--- config.mk ---
export PLATFORM = ihp-sg13g2
export DESIGN_NAME = seq_wide_adder
export DESIGN_NICKNAME = d
export VERILOG_FILES = /design/src/rtl/seq_wide_adder.sv
export SDC_FILE = /design/constraint.sdc
export NUM_CORES = 1
export LEC_CHECK = 0
export BUFFER_PORTS_ARGS = -buffer_cell sg13g2_buf_2
export CORE_UTILIZATION = 56
export DETAILED_ROUTE_END_ITERATION = 7
export PLACE_DENSITY_LB_ADDON = 0.2
export SLEW_MARGIN = 0
export SYNTH_ARGS = -nofsm -noshare
export SYNTH_HDL_FRONTEND = slang
export SYNTH_SLANG_ARGS = --single-unit
--- constraint.sdc ---
create_clock -name CLK -period 1.9 [get_ports CLK]
set_input_delay 0.38 -clock CLK [delete_from_list [all_inputs] [get_ports CLK]]
set_output_delay 0.38 -clock CLK [all_outputs]
set_load 0.02 [all_outputs]
--- src/rtl/seq_wide_adder.sv ---
// rtl/seq_wide_adder.sv - multi-cycle wide adder over one shared prefix slice; OVF enabled by SEQ_WIDE_ADDER_OVF_EN

package lau_pkg;
   typedef enum logic {SLOW = 1'b0, FAST = 1'b1} speed_t;
endpackage

// Prefix AND-OR carry network with the carry-in folded into bit 0.
// go[i] is the carry out of bit i for the whole span [0..i].
module seq_wide_adder_slice #(
   parameter int              width = 8,
   parameter lau_pkg::speed_t speed = lau_pkg::FAST
) (
   input  logic [width-1:0] gi,
   input  logic [width-1:0] pi,
   input  logic             ci,
   output logic [width-1:0] go
);
   if (speed == lau_pkg::FAST) begin : g_fast
      localparam int LV = $clog2(width);
      logic [width-1:0] g_lv [LV+1];
      logic [width-1:0] p_lv [LV+1];

      // Kogge-Stone style log-depth prefix tree
      always_comb begin
         g_lv[0]    = gi;
         g_lv[0][0] = gi[0] | (pi[0] & ci);
         p_lv[0]    = pi;
         for (int l = 1; l <= LV; l++) begin
            g_lv[l] = g_lv[l-1];
            p_lv[l] = p_lv[l-1];
            for (int i = (1 << (l-1)); i < width; i++) begin
               g_lv[l][i] = g_lv[l-1][i] | (p_lv[l-1][i] & g_lv[l-1][i-(1 << (l-1))]);
               p_lv[l][i] = p_lv[l-1][i] & p_lv[l-1][i-(1 << (l-1))];
            end
         end
      end

      assign go = g_lv[LV];
   end else begin : g_slow
      logic c;

      // linear ripple prefix, smallest network
      always_comb begin
         go = '0;
         c  = ci;
         for (int i = 0; i < width; i++) begin
            c     = gi[i] | (pi[i] & c);
            go[i] = c;
         end
      end
   end
endmodule

module seq_wide_adder #(
   parameter int              width  = 8,
   parameter int              chunks = 4,
   parameter lau_pkg::speed_t speed  = lau_pkg::FAST
) (
   input  logic                    CLK,
   input  logic                    RST,
   input  logic [width*chunks-1:0] A,
   input  logic [width*chunks-1:0] B,
   input  logic                    CI,
   input  logic                    VI,
   output logic                    RI,
   output logic [width*chunks-1:0] S,
   output logic                    CO,
   output logic                    OVF,
   output logic                    VO,
   input  logic                    RO
);
   localparam int N  = width * chunks;
   localparam int CW = (chunks > 1) ? $clog2(chunks) : 1;
   localparam logic [CW-1:0] LAST = CW'(chunks - 1);

   localparam logic [1:0] IDLE = 2'd0;
   localparam logic [1:0] RUN  = 2'd1;
   localparam logic [1:0] DONE = 2'd2;

   logic [1:0]       state_q, state_d;
   logic [N-1:0]     a_q, a_d;
   logic [N-1:0]     b_q, b_d;
   logic [N-1:0]     s_q, s_d;
   logic             carry_q, carry_d;
   logic [CW-1:0]    cnt_q, cnt_d;

   logic [width-1:0] a_k, b_k, go, sum_k;

   // select the operand chunk addressed by the counter
   always_comb begin
      a_k = '0;
      b_k = '0;
      for (int k = 0; k < chunks; k++) begin
         if (cnt_q == CW'(k)) begin
            a_k = a_q[k*width +: width];
            b_k = b_q[k*width +: width];
         end
      end
   end

   seq_wide_adder_slice #(
      .width (width),
      .speed (speed)
   ) u_slice (
      .gi (a_k & b_k),
      .pi (a_k ^ b_k),
      .ci (carry_q),
      .go (go)
   );

   assign sum_k = (a_k ^ b_k) ^ {go[width-2:0], carry_q};

   // control FSM plus operand, sum and carry register updates
   always_comb begin
      state_d = state_q;
      a_d     = a_q;
      b_d     = b_q;
      s_d     = s_q;
      carry_d = carry_q;
      cnt_d   = cnt_q;
      case (state_q)
         IDLE: begin
            if (VI) begin
               a_d     = A;
               b_d     = B;
               carry_d = CI;
               cnt_d   = '0;
               state_d = RUN;
            end
         end
         RUN: begin
            for (int k = 0; k < chunks; k++) begin
               if (cnt_q == CW'(k)) begin
                  s_d[k*width +: width] = sum_k;
               end
            end
            carry_d = go[width-1];
            // counter parks on the last chunk instead of wrapping
            if (cnt_q == LAST) begin
               state_d = DONE;
            end else begin
               cnt_d = cnt_q + 1'b1;
            end
         end
         DONE: begin
            if (RO) begin
               state_d = IDLE;
            end
         end
         default: state_d = IDLE;
      endcase
   end

   // state registers with synchronous reset
   always_ff @(posedge CLK) begin
      if (RST) begin
         state_q <= IDLE;
         a_q     <= '0;
         b_q     <= '0;
         s_q     <= '0;
         carry_q <= 1'b0;
         cnt_q   <= '0;
      end else begin
         state_q <= state_d;
         a_q     <= a_d;
         b_q     <= b_d;
         s_q     <= s_d;
         carry_q <= carry_d;
         cnt_q   <= cnt_d;
      end
   end

`ifdef SEQ_WIDE_ADDER_OVF_EN
   logic ovf_q, ovf_d;

   // capture carry-into-MSB xor carry-out on the top chunk
   always_comb begin
      ovf_d = ovf_q;
      if ((state_q == RUN) && (cnt_q == LAST)) begin
         ovf_d = go[width-2] ^ go[width-1];
      end
   end

   // overflow flag register
   always_ff @(posedge CLK) begin
      if (RST) begin
         ovf_q <= 1'b0;
      end else begin
         ovf_q <= ovf_d;
      end
   end

   assign OVF = ovf_q;
`else
   assign OVF = 1'b0;
`endif

   assign RI = (state_q == IDLE);
   assign VO = (state_q == DONE);
   assign S  = s_q;
   assign CO = carry_q;
endmodule
==> run metrics, run 1 <==
CP required between 2000 and 2500 ps; Final Wtd Congestion roughly 0.5; Metal3 routed wirelength about 7400 um; R2R Path End S[19]; post-route ant nets 0; worst skew pair latency around 330 ps; Worst Max-Slew Pin Slew around 470 ps; CP Max Fanout 5; Area contributors post-synth dfrbpq_1, nand2_1, a21oi_1; relative slew slack between 80% and 90%; vias in the first global route 4432; TritonCTS Buffers 17; crit start category flip-flop; pre-CTS WS around 63 ps; CTS Buffer Depth 2; First DRT Iteration DRCs around 250; port bufs 103; tap cells 0; unrepaired setup endpoints after global routing false; Die Wd between 150 and 200 um; critical path data arrival time approximately 2000 ps; mean area per synthesized cell 17.1 um^2; Placeable Area between 15000 and 20000 um^2; htree depth 4; Slew Viols, Final 0; number of remaining DRC errors 0; via count ~4400; CTS sink count a little over 100; Setup violations, final 0; DRT Metal2 WL around 11000 um; # diodes 0; Synth top area share 53.8%; Netlist cell types 32; Total Power approximately 4700 uW; violated checks max-fanout violations; Hold Fails Final Rpt 0; HP Start B[17]; CTS tree done; detailed placer's ending HPWL 15500 um; pins over their fanout limit 1; R2R Path Start cnt_q[0]; GRT overflow 0; Max Clk Rate approximately 0.55 GHz; layout net count approximately 840; row count 33; Syn Inst Count between 500 and 600; Leakage around 0.34 uW; final worst-path cycle share a little over nine tenths; hold path depth 3; first-pass GRT wire length ~30000 um; Final Critical Period ~1800 ps; root buf cell buf_4; HP Class in -> reg; post-route setup TNS 0 ps; Metal4 Wirelength just over 700 um; Crit Path Class reg -> reg; Area growth syn-to-layout 23.5%; flop2flop setup slack approximately 95 ps; Cell Area, Synth between 9000 and 10000 um^2; setup ws final about 95 ps; Yosys top cell by area dfrbpq_1; DIE AREA 26600 um^2; initial antenna violation count 0; Post-Route WL between 15000 and 20000 um; Final Skew approximately 4.5 ps; pin count of the biggest net entering global routing 17; # IOs ~110; Worst setup EP type flip-flop; via-per-instance ratio between 5 and 6; WHS Endpoint b_q[17]; Initial Utilization approximately 58%; outcome complete, but fails checks; Power Density slightly above 400 nW/um^2; Yosys reg bits 101; max cap viols 0; fill cell count 758; Max VDD drop between 0.015 and 0.02 V; WL/cell around 24 um; Die Y 163 um; Pre-Repair DR Iteration Count 4; sequential element share of the synthesized area 53.8%; r2r worst-path depth 9; share of cells above drive strength 1 between 15 and 20%; gr usage total approximately a tenth; clk slew on worst S/H paths 40 ps; synth warn 1
[critical path, cell delays in order (launching register included)]
cell and delay [ps]:
dfrbpq_1 300, buf_8 150, mux4_1 260, a21oi_1 160, nor3_2 80, a21o_1 140, o21ai_1 120, xnor2_1 240
nand2_1 130, a21oi_1 90
[synth_stat cells]
| cell type | n |
|---|---|
| buf_16 | 2 |
| dfrbpq_1 | 101 |
| and2_1 | 5 |
| and4_1 | 2 |
| buf_2 | 1 |
| nor2b_1 | 1 |
| a22oi_1 | 4 |
| buf_4 | 1 |
| or2_1 | 4 |
| nand2_1 | 181 |
| a21oi_2 | 1 |
| a21o_2 | 1 |
| and3_1 | 3 |
| nand3b_1 | 5 |
| mux4_1 | 16 |
| mux2_1 | 1 |
| nand2b_1 | 5 |
| nor3_1 | 7 |
| nor2_1 | 18 |
| tielo | 1 |
| nand3_1 | 10 |
| a221oi_1 | 2 |
| a21o_1 | 5 |
| xor2_1 | 2 |
| nor3_2 | 1 |
| a21oi_1 | 98 |
| o21ai_1 | 7 |
| xnor2_1 | 12 |
| tiehi | 1 |
| inv_1 | 5 |
| buf_8 | 1 |
| buf_1 | 33 |
[metal layers]
layer	vias to the layer above	GRT usage [%]	part of all wire, %
Metal3	127	13.8	39
Metal2	1997	27.1	58
Metal5	-	0	0.021
Metal4	2	0.241	3.7
Metal1	2288	-	-
[report_power, final]
part	internal [uW]	switching, uW	total, uW
combinational	185	254	439
clock	653	529	1180
sequential	2990	42.7	3030
total	3830	826	4650
[metrics by stage]
step	area, um^2	instances	util, %	hold WS, ps
floorplan	9920	637	-	277
global placement	10900	754	68.4	281
detailed placement	10900	754	68.4	287
CTS	11300	782	71.2	191
global route	11400	783	71.3	172
finish	11400	783	71.3	213
[what timing repair did]
item,in CTS,in global routing
endpoints found under the hold margin,0,0
resized for setup,0,1
endpoints found under the setup margin,0,4
hold buffers,0,0
setup buffers,0,1
[area by class of cell]
class | count | area, um^2 | area share [%]
Multi-Input combinational cell | 391 | 3830 | 33.8
Tie cell | 102 | 740 | 6.52
Clock inverter | 11 | 59.9 | 0.527
Sequential cell | 101 | 4950 | 43.6
Inverter | 5 | 27.2 | 0.240
Timing Repair Buffer | 156 | 1360 | 11.9
Clock buffer | 17 | 392 | 3.45
[layout by cell type (no fill, tap or decap), drive strengths merged, types with 2 or more instances in the layout]
cell type,instances
nand2,181
buf,173
dfrbpq,101
tiehi,101
a21oi,99
nor2,18
inv,16
mux4,16
xnor2,12
nand3,10
nor3,8
o21ai,7
a21o,6
and2,5
nand2b,5
nand3b,5
a22oi,4
or2,4
and3,3
xor2,2
and4,2
a221oi,2
[flip-flops by register name, summed over array words and instances (netlist names)]
register	cells
CO	1
b_q	32
cnt_q	2
state_q	2
a_q	32
S	32
[worst max path at each step]
stage              from  endpoint  slack, ps  cells past startpoint
3_5_place_dp   cnt_q[0]     S[15]         60                      8
3_3_place_gp   cnt_q[0]     S[15]        200                      8
6_report       cnt_q[0]     S[19]        100                      9
5_1_grt        cnt_q[0]     S[27]        0.7                      9
4_1_cts        cnt_q[0]     S[15]         40                      8
2_1_floorplan  cnt_q[0]     S[15]        350                     10
[kinds of logic (layout without fill, tap and decap cells)]
| family | Yosys count | count (layout) | share of synthesized area [%] |
|---|---|---|---|
| AO/OA/AOI/OAI | 118 | 118 | 12.2 |
| XOR/XNOR | 14 | 14 | 2.21 |
| buffers and inverters | 43 | 189 | 4.40 |
| flip-flops | 101 | 101 | 53.8 |
| multiplexers | 17 | 17 | 6.83 |
| other | 2 | 102 | 0.158 |
| AND/OR/NAND/NOR | 242 | 242 | 20.5 |
No activity file was read; power rests on OpenSTA's default activity.
==> inputs of run 2 (changes only) <==
--- a/config.mk
+++ b/config.mk
@@ -5,7 +5,7 @@
 export SDC_FILE = /design/constraint.sdc
 export NUM_CORES = 1
 export LEC_CHECK = 0
-export BUFFER_PORTS_ARGS = -buffer_cell sg13g2_buf_2
+export BUFFER_PORTS_ARGS = -buffer_cell sg13g2_buf_1
 export CORE_UTILIZATION = 56
 export DETAILED_ROUTE_END_ITERATION = 7
 export PLACE_DENSITY_LB_ADDON = 0.2
==> run metrics, run 2 (same netlist as run 1, synthesis figures left out) <==
final hold slack ~200 ps; post-route ant nets 0; via count 4364; Final Critical Period approximately 1800 ps; Combinational Power Share just under 9%; # IOs between 100 and 150; Crit Path Class reg -> reg; initial antenna violation count 0; hold_buf cts 0; First DRT Iteration DRCs between 200 and 300; Pre-Repair DR Iteration Count 5; switching share of total power 17.9%; vias in the first global route roughly 4300; Area growth syn-to-layout 21.1%; port bufs 103; CP required around 2100 ps; relative slew slack roughly 80%; WL/cell about 23 um; fill cell count 776; first-pass GRT wire length approximately 29000 um; final worst-path cycle share between 90% and 100%; clk slew on worst S/H paths 40 ps; crit start category flip-flop; Max VDD drop roughly 0.0056 V; highest-count cells in the layout ignoring fill and taps nand2_1, buf_1, dfrbpq_1, tiehi, a21oi_1; Total Power about 4600 uW; share of cells above drive strength 1 3.46%; CTS tree done; GRT overflow 0; gr usage total about a tenth; Final Skew approximately 5.3 ps; Setup violations, final 0; switching power total 828 uW; Placeable Area around 16000 um^2; HP Start A[2]; Die Wd between 150 and 200 um; sequential power share roughly two thirds; max cap viols 0; clock share of power roughly a quarter; Power Density between 400 and 500 nW/um^2; HP Class in -> reg; DIE AREA about 27000 um^2; CTS sink count just over 100; via-per-instance ratio ~5.6; Int Pwr ~3800 uW; pin count of the biggest net entering global routing 17; root buf cell buf_4; Die Y approximately 160 um; R2R Path Start cnt_q[0]; CP Max Fanout 5; CTS Buffer Depth 2; htree depth 4; Worst setup EP type flip-flop; Worst Max-Slew Pin Slew around 450 ps; Max Clk Rate approximately 0.57 GHz; Initial Utilization 57.7%; layout net count 840; outcome complete, but fails checks; Critical path origin cnt_q[0]; detailed placer's ending HPWL 14800 um; Hold Fails Final Rpt 0; Slew Viols, Final 0; Final Wtd Congestion about 0.50; row count 33; TritonCTS Buffers 17; commonest non-fill, non-tap cell in the layout nand2_1; number of remaining DRC errors 0; Leakage between 0.3 and 0.4 uW; unrepaired setup endpoints after global routing false; critical path data arrival time roughly 2000 ps; Post-Route WL about 18000 um; tap cells 0; violated checks max-fanout violations; # diodes 0; pins over their fanout limit 1; post-route setup TNS 0 ps; worst skew pair latency ~340 ps
## run 2: stage by stage
stage | cells | setup WS (ps) | area (um^2) | util [%]
finish | 780 | 134 | 11100 | 70.0
CTS | 779 | 51.0 | 11100 | 69.8
detailed placement | 751 | 85.8 | 10700 | 67.0
global placement | 751 | 164 | 10700 | 67.0
global route | 780 | 43.3 | 11100 | 70.0
floorplan | 637 | 350 | 9920 | -
## run 2: final timing paths
path / to / cells after the start / slack (ps)
worst min register to register: S[18] / 2 / 300
worst max register to register: S[15] / 10 / 130
worst min-delay path: a_q[2] / 3 / 200
worst max-delay path: S[15] / 10 / 130
## run 2: final cells by class
| type | instances | area (um^2) | area share, % |
|---|---|---|---|
| Clock buffer | 17 | 392 | 3.52 |
| Clock inverter | 11 | 59.9 | 0.537 |
| Inverter | 5 | 27.2 | 0.244 |
| Multi-Input combinational cell | 391 | 3830 | 34.4 |
| Sequential cell | 101 | 4950 | 44.4 |
| Tie cell | 102 | 740 | 6.64 |
| Timing Repair Buffer | 153 | 1140 | 10.2 |
## run 2: worst max-delay path, stage by stage (launching register included)
cell      delay, ps
dfrbpq_1        220
buf_2           170
mux4_1          310
a22oi_1         140
nand2b_1        100
a21o_2          160
nand3_1          70
and4_1          170
a221oi_1         80
buf_2           120
o21ai_1         100
## run 2: timing repair
item                                    4_1_cts  5_1_grt
endpoints found under the setup margin        0        4
setup buffers                                 0        1
resized for setup                             0        2
## run 2: power by group through the flow
stage               combinational [uW]  sequential [uW]  clock (uW)
floorplan                          286             3050           0
global placement                   392             3060           0
detailed placement                 403             3060           0
CTS                                406             3030        1210
global route                       458             3040        1300
finish                             412             3030        1190
## run 2: routing by layer
layer	GRT usage, %	wire (um)	vias up
Metal5	0	12	-
Metal4	0.414	789	6
Metal3	13.2	7270	136
Metal2	26.3	10200	1940
Metal1	-	-	2282
